### config.mk
export PLATFORM = asap7
export DESIGN_NAME = logits_argmax
export DESIGN_NICKNAME = d
export VERILOG_FILES = /design/src/rtl/mnist_pkg.sv /design/src/rtl/sat_margin.sv /design/src/rtl/logits_argmax.sv
export SDC_FILE = /design/constraint.sdc
export NUM_CORES = 1
export LEC_CHECK = 0
export BUFFER_PORTS_ARGS = -buffer_cell BUFx2_ASAP7_75t_R
export CORE_MARGIN = 1.2
export CORE_UTILIZATION = 66
export CORNER = TC
export DETAILED_ROUTE_END_ITERATION = 7
export PLACE_DENSITY = 0.88
export SLEW_MARGIN = 20
export SYNTH_ARGS = -nofsm -noshare
export SYNTH_HDL_FRONTEND = slang
export SYNTH_HIERARCHICAL = 1
export SYNTH_MINIMUM_KEEP_SIZE = 0
export SYNTH_SLANG_ARGS = --single-unit
### constraint.sdc
# times in ps, capacitances in fF
create_clock -name clk -period 2240 [get_ports clk]
set_input_delay 224 -clock clk [delete_from_list [all_inputs] [get_ports clk]]
set_output_delay 224 -clock clk [all_outputs]
set_load 3 [all_outputs]
### src/rtl/mnist_pkg.sv
// Shared constants and types for the MNIST inference datapath.
package mnist_pkg;

  localparam int LOGIT_W     = 32;
  localparam int NUM_CLASSES = 10;

  localparam logic signed [LOGIT_W-1:0] LOGIT_MIN = {1'b1, {(LOGIT_W-1){1'b0}}};
  localparam logic signed [LOGIT_W-1:0] LOGIT_MAX = {1'b0, {(LOGIT_W-1){1'b1}}};

  typedef enum logic [1:0] {
    IDLE = 2'd0,
    SCAN = 2'd1,
    EMIT = 2'd2,
    DONE = 2'd3
  } argmax_state_t;

endpackage

### src/rtl/sat_margin.sv
// Combinational max-minus-second margin.
// The subtract is done one bit wider than the logits, so it cannot wrap.
// The result is clamped to the largest positive logit value.
module sat_margin #(
  parameter int LOGIT_W = 32
) (
  input  logic signed [LOGIT_W-1:0] i_max,
  input  logic signed [LOGIT_W-1:0] i_second,
  output logic        [LOGIT_W-1:0] o_margin
);

  localparam logic signed [LOGIT_W:0] W_CLAMP = {2'b00, {(LOGIT_W-1){1'b1}}};

  logic signed [LOGIT_W:0] w_diff;

  // Widened subtract, then clamp. A negative result cannot occur when max >= second.
  // Floor it at zero anyway, for safety.
  always_comb begin
    w_diff = {i_max[LOGIT_W-1], i_max} - {i_second[LOGIT_W-1], i_second};
    if (w_diff > W_CLAMP)
      o_margin = W_CLAMP[LOGIT_W-1:0];
    else if (w_diff < 0)
      o_margin = '0;
    else
      o_margin = w_diff[LOGIT_W-1:0];
  end

endmodule

### src/rtl/logits_argmax.sv
// Argmax scan over the FC2 logit buffer.
// The block reads one logit per cycle.
// It presents the class, logit and saturated margin on a valid/ready handshake.
module logits_argmax #(
  parameter int OUT_DIM = 10,
  parameter int LOGIT_W = 32,
  localparam int AW     = (OUT_DIM > 1) ? $clog2(OUT_DIM) : 1
) (
  input  logic                      clk,
  input  logic                      rst,
  input  logic                      start,
  output logic                      busy,
  output logic                      done,
  output logic [AW-1:0]             rd_addr,
  input  logic signed [LOGIT_W-1:0] rd_data,
  output logic                      res_valid,
  input  logic                      res_ready,
  output logic [AW-1:0]             res_class,
  output logic signed [LOGIT_W-1:0] res_logit,
  output logic [LOGIT_W-1:0]        res_margin
);
  import mnist_pkg::*;

  localparam logic [AW-1:0]             LAST = AW'(OUT_DIM - 1);
  localparam logic signed [LOGIT_W-1:0] LMIN = {1'b1, {(LOGIT_W-1){1'b0}}};
  localparam logic        [LOGIT_W-1:0] LMAX = {1'b0, {(LOGIT_W-1){1'b1}}};

  argmax_state_t r_state, w_state_n;

  logic                      r_busy, r_done, r_res_valid;
  logic [AW-1:0]             r_k;          // scan index, doubles as read address
  logic [AW-1:0]             r_idx, r_res_class;
  logic signed [LOGIT_W-1:0] r_max, r_sec, r_res_logit;
  logic [LOGIT_W-1:0]        r_res_margin;

  logic [AW-1:0]             w_idx_n;
  logic signed [LOGIT_W-1:0] w_max_n, w_sec_n;
  logic [LOGIT_W-1:0]        w_margin, w_margin_fin;

  // State register.
  always_ff @(posedge clk) begin
    if (rst) r_state <= IDLE;
    else     r_state <= w_state_n;
  end

  // Next-state logic.
  always_comb begin
    w_state_n = r_state;
    case (r_state)
      IDLE: if (start)                    w_state_n = SCAN;
      SCAN: if (r_k == LAST)              w_state_n = EMIT;
      EMIT: if (r_res_valid && res_ready) w_state_n = DONE;
      DONE:                               w_state_n = IDLE;
      default:                            w_state_n = IDLE;
    endcase
  end

  // Running max/second update for the logit being read this cycle.
  // A strict compare keeps the lowest index on ties.
  // The later equal value then becomes the second-best logit.
  always_comb begin
    w_max_n = r_max;
    w_sec_n = r_sec;
    w_idx_n = r_idx;
    if (r_k == '0) begin
      w_max_n = rd_data;
      w_sec_n = LMIN;
      w_idx_n = '0;
    end else if (rd_data > r_max) begin
      w_sec_n = r_max;
      w_max_n = rd_data;
      w_idx_n = r_k;
    end else if (rd_data > r_sec) begin
      w_sec_n = rd_data;
    end
  end

  sat_margin #(.LOGIT_W(LOGIT_W)) u_sat_margin (
    .i_max    (w_max_n),
    .i_second (w_sec_n),
    .o_margin (w_margin)
  );

  // A single logit has no runner-up, so its margin is reported as the full scale.
  assign w_margin_fin = (OUT_DIM == 1) ? LMAX : w_margin;

  // Datapath, handshake and status registers.
  always_ff @(posedge clk) begin
    if (rst) begin
      r_busy       <= 1'b0;
      r_done       <= 1'b0;
      r_res_valid  <= 1'b0;
      r_k          <= '0;
      r_idx        <= '0;
      r_max        <= '0;
      r_sec        <= '0;
      r_res_class  <= '0;
      r_res_logit  <= '0;
      r_res_margin <= '0;
    end else begin
      case (r_state)
        IDLE: begin
          if (start) begin
            r_k    <= '0;
            r_busy <= 1'b1;
          end
        end
        SCAN: begin
          r_max <= w_max_n;
          r_sec <= w_sec_n;
          r_idx <= w_idx_n;
          if (r_k != LAST) begin
            r_k <= r_k + 1'b1;
          end else begin
            r_res_class  <= w_idx_n;
            r_res_logit  <= w_max_n;
            r_res_margin <= w_margin_fin;
            r_res_valid  <= 1'b1;
          end
        end
        EMIT: begin
          if (r_res_valid && res_ready) begin
            r_res_valid <= 1'b0;
            r_busy      <= 1'b0;
            r_done      <= 1'b1;
          end
        end
        DONE: r_done <= 1'b0;
        default: ;
      endcase
    end
  end

  assign busy       = r_busy;
  assign done       = r_done;
  assign rd_addr    = r_k;
  assign res_valid  = r_res_valid;
  assign res_class  = r_res_class;
  assign res_logit  = r_res_logit;
  assign res_margin = r_res_margin;

endmodule

==> flow_summary_export.csv, run 1 <==
group,metric,value,unit
global_routing,grt_use_total,13.1,%
sta,relSlewSlack,19.5,%
setup_path,path_class,"primary input to register",
clocking,clockBufferDepth,2,
global_routing,grt_overflow,0,
place,place_ws,1074,ps
detailed_routing,vias,13700,
clocking,cts.sinks,145,
clocking,cts.repair.resized,0,
clocking,cts_tree,"done",
synth,synth_cell_types,42,
setup_path,cp.arrival,1194,ps
finish,final_util,70.6,%
finish,final_cells,1619,
sta,maxSlewViolCount,0,
global_routing,first_global_vias,12100,
sta,fin_crit_sh,50.1,%
synth,syn_nets,1506,
sta,finalWorstSetupSlack,1118,ps
synth,netlist_area,178,µm²
sta,finalHoldViolCount,0,
detailed_routing,wirelength,3910,µm
floorplan,die_w,18.8,µm
global_routing,top_usage_layer,"M2",
setup_path,crit_required,2312,ps
sta,rsz0062_at_grt,"no",
detailed_routing,first_iter_violations,401,
finish,fillers,1350,
sta,fin_crit,1122,ps
global_routing,m4_usage,2.86,%
clocking,numCtsBuffers,17,
synth,synth_area_per_cell,0.121,µm²
clocking,cts_setup_buffers,0,
place,place_congestion,0.619,
synth,yosysSeqAreaShare,23.8,%
setup_path,critPathLaunchType,"primary input",
sta,setup-tns-final,0,ps
floorplan,fp.dieArea,354,µm²
synth,ys_seq_elements,145,
finish,n_antenna_cell,0,
job,max_cap_viol_count,0,
setup_path,cp_max_fo,32,
global_routing,grtUsagem2,32.4,%
status,status,"finished, final reports clean",
clocking,hold_buffers,0,
place,post-dp-hpwl,2800,µm
sta,setup_violations,0,
place,dp_cells,1584,
detailed_routing,antenna_left,0,
power,leakage,167,nW
clocking,htree_levels,4,
finish,area_growth,5.34,%
global_routing,grt_max_degree,93,
global_routing,m3_usage,25.8,%
floorplan,coreArea,265,µm²
synth,yosys_warnings,33,
floorplan,io_pins,111,
power,power,0.242,mW
place,placed_area,180,µm²
hold_path,hold_class,"register to register",
synth,async_flop_share,0,%
detailed_routing,via_per_inst,8.48,
clocking,clk_pin_slew,17,ps
setup_path,critPathCaptureType,"register",
place,io_buffers,110,
global_routing,grt_pass1_wl,6080,µm
finish,final_nets,1524,
floorplan,fp.dieH,18.8,µm
power,irDropWorstVdd,0.963,mV
power,power.density,1300,mW/mm²
floorplan,rows,60,
clocking,clockRootBuffer,"BUFx4",
synth,ys.flop_type,"DFFHQNx1",
clocking,clk_latency,87,ps
finish,postLayoutCellArea,187,µm²
detailed_routing,drc,0,
synth,postSynthCellCount,1469,
detailed_routing,drt_pass1_iterations,4,
floorplan,start_util,67.0,%
sta,clock.fmax,892,MHz
finish,drive_gt1_share,45.7,%
sta,finClkSkew,6.92,ps
sta,tightest_slew,257,ps
sta,hold_ws,61.1,ps
detailed_routing,wl_per_cell,2.41,µm
==> power breakdown <==
part           internal [mW]  switching [mW]
registers             0.0792         0.00352
clock network         0.0497          0.0351
logic                 0.0360          0.0389
==> per-layer routing <==
metal	routed length, µm	vias to the layer above
M5	90	8
M2	1420	7351
M1	-	5136
M7	7	-
M6	1	8
M3	1830	1124
M4	552	104
==> layout by cell type, fill, tap and decap left out, drive strengths merged <==
cell type | synthesis | layout
AO32 | 8 | 8
TIELO | 1 | 1
AO21 | 165 | 165
NAND2 | 41 | 41
AO31 | 3 | 3
FA | 1 | 1
OA211 | 107 | 107
AND2 | 114 | 114
OR3 | 16 | 16
OA22 | 4 | 4
AOI22 | 3 | 3
XNOR2 | 42 | 42
AO22 | 15 | 15
OR4 | 7 | 7
AO221 | 15 | 15
OA31 | 31 | 31
MAJ | 28 | 28
AO211 | 4 | 4
XOR2 | 58 | 58
DFFHQN | 145 | 145
OA21 | 91 | 91
OAI21 | 13 | 13
AND3 | 30 | 30
AOI21 | 14 | 14
BUF | 123 | 144
AOI211 | 36 | 36
AOI221 | 2 | 2
OR2 | 51 | 51
AND5 | 8 | 8
OA221 | 1 | 1
INV | 166 | 172
NOR3 | 1 | 1
AND4 | 21 | 21
OAI22 | 32 | 32
CKINVDC | 0 | 3
NOR2 | 72 | 72
==> path summary, 6_finish.rpt <==
kind                                     end              startpoint  cells past startpoint  slack, ps
hold reg to reg       r_sec[19]$_SDFFE_PP0P_  r_sec[19]$_SDFFE_PP0P_                      1         61
setup / recovery  res_margin[5]$_SDFFE_PP0P_             rd_data[26]                     19       1118
hold / removal        r_sec[19]$_SDFFE_PP0P_  r_sec[19]$_SDFFE_PP0P_                      1         61
setup reg to reg  res_margin[5]$_SDFFE_PP0P_  r_sec[26]$_SDFFE_PP0P_                     18       1213
==> cell type report <==
| cell class | instances | area, µm² | area share [%] |
|---|---|---|---|
| clock buffer | 22 | 5.00 | 2.67 |
| timing repair buffer | 122 | 9.59 | 5.13 |
| tie | 1 | 0.0437 | 0.0234 |
| multi-input combinational | 1034 | 118 | 63.0 |
| sequential | 145 | 42.3 | 22.6 |
| tap | 120 | 3.50 | 1.87 |
| inverter | 166 | 7.29 | 3.90 |
| clock inverter | 9 | 1.56 | 0.834 |
==> critical path: stages <==
cell and delay (ps):
BUFx2 25, XOR2x2 37, AND5x1 45, AND5x1 41, AND5x1 42, AO221x1 131
NAND2x1 136, OA211x2 78, AOI211x1 27, INVx2 23, OA211x2 38, OR4x1 41
OA211x2 39, OR4x1 38, AO21x1 27, AO32x1 36, MAJx2 66, AO32x1 43
OA211x2 31
==> state kept, by name, summed over array words and instances (netlist names) <==
register,count
res_logit,32
r_state,2
done,1
rd_addr,4
r_max,32
res_valid,1
busy,1
res_margin,32
r_idx,4
r_sec,32
res_class,4
==> synth_stat cells (all sizes together), types with 4 or more instances <==
master	instances	share of area [%]
AO211	4	0.53
NOR2	72	3.5
OA211	107	7.0
AND2	114	5.6
OAI21	13	0.85
AO22	15	1.1
AOI21	14	0.92
OA22	4	0.33
AOI211	36	3.5
AND4	21	1.2
XNOR2	42	3.8
OA21	91	5.2
OAI22	32	2.6
XOR2	58	5.3
AND3	30	1.5
AO21	165	8.1
NAND2	41	2.0
OR4	7	0.40
OR2	51	2.5
AND5	8	0.53
INV	166	4.1
AO32	8	0.53
BUF	123	5.7
DFFHQN	145	24
OR3	16	0.79
AO221	15	1.2
MAJ	28	2.1
OA31	31	3.8
==> logic make-up after synthesis <==
logic type / after synthesis / share of synthesized area [%]
compound gates: 544 / 36.9
xor+xnor: 100 / 9.09
fa+ha+maj: 29 / 2.18
buf+inv: 289 / 9.84
flops: 145 / 23.8
other cells: 1 / 0.0246
simple gates: 361 / 18.2
No activity file was read; power rests on OpenSTA's default activity.
==> inputs of run 2 (changes only) <==
CORE_UTILIZATION = 56   (was 66)
PLACE_DENSITY = 0.8   (was 0.88)
clock period = 1023 ps   (was 2240 ps; I/O delays follow)
==> run 2 against run 1 <==
Sequential power grew 120%. Routed wire length grew 3.1%. Global-route usage shrank 1.4 points. Register-to-register slack lost 1100 ps. First-iteration DRC count grew 3.0%. Die area grew 15%. Via count shrank 1.6%. Cell count grew 0.93%. Clock-buffer cell count grew 4. Clock power grew 130%.
==> flow_summary_export.csv, run 2 (synthesized netlist as in run 1, its figures left out) <==
group,metric,value,unit
status,status,"finished, final reports clean",
clocking,clockRootBuffer,"BUFx4",
finish,seqCellArea,42.3,µm²
sta,relSlewSlack,24.5,%
place,post-dp-hpwl,2920,µm
setup_path,cp_slowest_cell,"OR2x2",
sta,fin_crit_sh,85.9,%
power,irDropWorstVdd,1.26,mV
power,power.internal,0.369,mW
floorplan,start_util,57.0,%
finish,drive_gt1_share,45.9,%
finish,n_antenna_cell,0,
power,clkPwrFrac,35.6,%
clocking,cts_tree,"done",
floorplan,fp.dieH,20.2,µm
sta,finClkSkew,10.9,ps
power,switching_power,0.167,mW
finish,multi_input_area,118,µm²
power,leakage,167,nW
sta,hold_ws,49.8,ps
clocking,htree_levels,4,
clocking,numCtsBuffers,17,
detailed_routing,wl_per_cell,2.47,µm
clocking,cts.sinks,145,
sta,setup-tns-final,0,ps
global_routing,first_global_vias,11900,
power,seqPwrFrac,33.7,%
place,place_congestion,0.592,
place,io_buffers,110,
finish,fillers,1610,
setup_path,critical_path.cell_chain,"XOR2x1, AND4x1, AND5x1, AND4x1, AOI221x1, OR2x2, BUFx3, AOI211x1, INVx1, AND2x2, OR4x1, OA211x2, OR4x1, AO21x1, AO32x1, MAJx2, AO32x1, OA211x2",
power,swShare,31.2,%
clocking,hold_buffers,0,
floorplan,coreArea,312,µm²
floorplan,fp.dieArea,408,µm²
floorplan,io_pins,111,
finish,area_growth,5.34,%
setup_path,max_stage_delay,93,ps
setup_path,cp.arrival,956,ps
floorplan,rows,65,
place,dp_cells,1600,
setup_path,critPathLaunchType,"register",
setup_path,critPathCaptureType,"register",
clocking,clk_latency,91,ps
detailed_routing,antenna_left,0,
setup_path,cp_max_fo,44,
sta,fin_crit,879,ps
sta,rsz0062_at_grt,"no",
clocking,clk_pin_slew,17,ps
clocking,clockBufferDepth,2,
setup_path,crit_required,1100,ps
detailed_routing,drt_pass1_iterations,4,
finish,final_nets,1528,
global_routing,grt_pass1_wl,6190,µm
sta,tightest_slew,242,ps
power,pwr-share-comb,30.6,%
power,power.density,2870,mW/mm²
global_routing,grt_max_degree,75,
setup_path,path_class,"register to register",
detailed_routing,via_per_inst,8.27,
sta,finalHoldViolCount,0,
job,max_cap_viol_count,0,
detailed_routing,vias,13500,
detailed_routing,first_iter_violations,413,
finish,final_cells,1634,
sta,clock.fmax,1140,MHz
sta,setup_violations,0,
clocking,cts.repair.resized,0,
hold_path,hold_class,"primary input to register",
sta,maxSlewViolCount,0,
global_routing,grt_overflow,0,
clocking,cts_setup_buffers,0,
global_routing,grt_use_total,11.7,%
finish,final_cell_mix,"INVx1 (164), AO21x1 (164), DFFHQNx1 (145)",
detailed_routing,wirelength,4030,µm
floorplan,die_w,20.2,µm
detailed_routing,drc,0,
==> run 2: cell types whose count changed in the layout (fill, tap and decap cells not counted), sizes merged <==
cell,previous run,this run
CKINVDC,3,1
INV,172,171
BUF,144,152
==> run 2: cell type report <==
type | instances | area share (%)
multi-input cells | 1034 | 63.0
repair buffers | 126 | 5.10
clock inverters | 6 | 0.421
tie cells | 1 | 0.0234
well taps | 130 | 2.03
flip-flops and latches | 145 | 22.6
clock buffers | 26 | 2.97
inverters | 166 | 3.90
==> run 2: power by group through the flow <==
stage | Combinational [mW] | Sequential, mW | Clock, mW
finish | 0.164 | 0.181 | 0.191
global route | 0.171 | 0.181 | 0.196
CTS | 0.163 | 0.181 | 0.192
detailed placement | 0.163 | 0.187 | 0
global placement | 0.161 | 0.187 | 0
floorplan | 0.154 | 0.183 | 0
==> run 2: path summary, 6_finish.rpt <==
check	startpoint	endpoint	slack [ps]	cells past startpoint
setup reg to reg	r_max[23]$_SDFFE_PP0P_	res_margin[5]$_SDFFE_PP0P_	144	18
hold / removal	rst	rd_addr[1]$_SDFFE_PP0P_	50	2
setup / recovery	r_max[23]$_SDFFE_PP0P_	res_margin[5]$_SDFFE_PP0P_	144	18
hold reg to reg	r_sec[27]$_SDFFE_PP0P_	r_sec[27]$_SDFFE_PP0P_	60	1
==> run 2: worst max-delay path, delay by kind of cell, from the launching register on <==
family / cells / cell delay (ps)
compound gates: 7 / 235
fa+ha+maj: 1 / 66
xor+xnor: 1 / 34
simple gates: 7 / 325
buf+inv: 2 / 91
flops: 1 / 81
==> run 2: per-stage QoR <==
stage | utilization, % | total power [mW] | worst slack [ps] | area, µm²
final | 60.0 | 0.537 | 144 | 187
after global routing | 60.0 | 0.548 | 131 | 187
after CTS | 59.9 | 0.536 | 174 | 187
after detailed placement | 57.9 | 0.349 | 126 | 180
after global placement | 57.9 | 0.348 | 138 | 180
after floorplan | - | 0.337 | 248 | 178
==> run 2: metal layers <==
metal | global-route usage, % | wire (µm)
M7 | 0 | 0
M6 | 0 | 0
M5 | 2.02 | 67
M4 | 2.45 | 506
M3 | 22.9 | 1900
M2 | 29.3 | 1550
==> inputs of run 3 (changes only) <==
CORE_MARGIN = not set   (was 1.2)
==> run 3 against run 2 <==
Worst setup slack better by 29 ps. Critical path depth unchanged. Fmax up 3.4%. Worst hold slack worse by 2.8 ps. Critical endpoint unchanged. Largest cell class unchanged.
==> flow_summary_export.csv, run 3 (synthesized netlist as in run 1, its figures left out) <==
group,metric,value,unit
detailed_routing,wl_m2,1520,µm
global_routing,grt_max_degree,73,
power,power.internal,0.369,mW
finish,fillers,1611,
power,irDropWorstVdd,1.13,mV
power,leakage,167,nW
detailed_routing,drc,0,
sta,tightest_slew,241,ps
detailed_routing,wl_per_cell,2.45,µm
sta,setup-tns-final,0,ps
floorplan,io_pins,111,
sta,fin_crit,850,ps
setup_path,critPathCaptureType,"register",
place,post-dp-hpwl,2880,µm
finish,n_antenna_cell,0,
clocking,cts.sinks,145,
floorplan,fp.dieArea,392,µm²
sta,maxSlewViolCount,0,
setup_path,path_class,"register to register",
sta,relSlewSlack,24.6,%
finish,drive_gt1_share,45.8,%
power,seqPwrFrac,33.6,%
power,clkPwrFrac,36.1,%
hold_path,hold_start,"rst",
place,io_buffers,110,
detailed_routing,m4WireLength,521,µm
setup_path,cp.arrival,929,ps
sta,finalHoldViolCount,0,
finish,final_util,60.1,%
floorplan,rows,65,
sta,finClkSkew,6.88,ps
detailed_routing,m3_length,1850,µm
finish,multi_input_area,118,µm²
floorplan,die_w,19.8,µm
clocking,cts_tree,"done",
place,place_congestion,0.595,
setup_path,critPathLaunchType,"register",
floorplan,coreArea,312,µm²
setup_path,rr_startpoint,"r_sec[25]$_SDFFE_PP0P_",
global_routing,first_global_vias,11900,
sta,clock.fmax,1180,MHz
power,swShare,31.6,%
clocking,cts_setup_buffers,0,
detailed_routing,antenna_left,0,
setup_path,crit_required,1103,ps
power,switching_power,0.170,mW
clocking,clockBufferDepth,2,
finish,area_growth,5.45,%
sta,setup_violations,0,
clocking,htree_levels,4,
global_routing,grt_pass1_wl,6170,µm
clocking,cts.repair.resized,0,
detailed_routing,via_per_inst,8.24,
floorplan,start_util,57.0,%
detailed_routing,drt_pass1_iterations,5,
detailed_routing,vias,13400,
global_routing,grt_use_total,12.2,%
global_routing,grt_overflow,0,
status,status,"finished, final reports clean",
power,pwr-share-comb,30.3,%
detailed_routing,wirelength,3990,µm
detailed_routing,first_iter_violations,477,
finish,seqCellArea,42.3,µm²
sta,fin_crit_sh,83.1,%
clocking,clk_latency,88,ps
floorplan,fp.dieH,19.8,µm
clocking,numCtsBuffers,17,
power,power.density,2880,mW/mm²
clocking,clockRootBuffer,"BUFx4",
sta,rsz0062_at_grt,"no",
clocking,clk_pin_slew,18,ps
finish,final_nets,1526,
hold_path,hold_class,"primary input to register",
finish,final_cell_mix,"INVx1 (164), AO21x1 (164), DFFHQNx1 (145)",
setup_path,critPathLaunch,"r_sec[25]$_SDFFE_PP0P_",
setup_path,cp_max_fo,31,
job,max_cap_viol_count,0,
clocking,hold_buffers,0,
## run 3: cell types whose count changed in the layout (fill, tap and decap cells not counted), moves of 2 or more
cell    previous run  this run
BUFx2            112       110
INVx5              2         0
BUFx10            19        17
INVx6              1         4
BUFx3             14        11
## run 3: per-layer routing
layer,track usage (%),part of all wire (%),vias up
M7,0,0,-
M6,0,0,0
M5,2.79,2.5,0
M4,2.94,13,90
M3,23.5,46,939
M2,30.5,38,7269
M1,-,-,5139
## run 3: through the flow
step	instances	hold WS [ps]	total power [mW]	instance area (µm²)	setup slack (ps)
3_3_place_gp	1598	59.7	0.347	180	142
2_1_floorplan	1469	57.5	0.337	178	248
4_1_cts	1629	46.4	0.538	187	186
3_5_place_dp	1598	60.0	0.349	180	131
5_1_grt	1631	46.0	0.551	187	155
6_report	1631	47.0	0.539	187	173
## run 3: cell type report
cell class / count / area share (%)
Timing Repair Buffer: 124 / 5.03
Multi-Input combinational cell: 1034 / 62.9
Clock buffer: 22 / 2.84
Sequential cell: 145 / 22.6
Tie cell: 1 / 0.0234
Clock inverter: 9 / 0.708
Inverter: 166 / 3.89
Tap cell: 130 / 2.02
## run 3: worst max-delay path, cell delays in order (launching register included)
cell	delay (ps)
DFFHQNx1	68
XOR2x2	41
AND5x1	44
AND5x1	40
AND5x1	42
AO221x1	32
NAND2x1	78
OA211x2	72
AOI211x1	28
INVx2	23
OA211x2	39
OR4x1	41
OA211x2	39
OR4x1	38
AO21x1	27
AO32x1	36
MAJx2	67
AO32x1	43
OA211x2	31
## run 3: power groups by stage
stage               logic (mW)  registers (mW)  clock network, mW
global route             0.170           0.181              0.201
floorplan                0.154           0.183                  0
CTS                      0.162           0.181              0.195
finish                   0.164           0.181              0.195
detailed placement       0.162           0.187                  0
global placement         0.161           0.187                  0
## run 3: path summary, 6_finish.rpt
| path | depth (start not counted) | endpoint | slack, ps |
|---|---|---|---|
| max | 18 | res_margin[5]$_SDFFE_PP0P_ | 173 |
| min | 2 | rd_addr[2]$_SDFFE_PP0P_ | 47 |
| max reg2reg | 18 | res_margin[5]$_SDFFE_PP0P_ | 173 |
| min reg2reg | 1 | r_sec[27]$_SDFFE_PP0P_ | 60 |
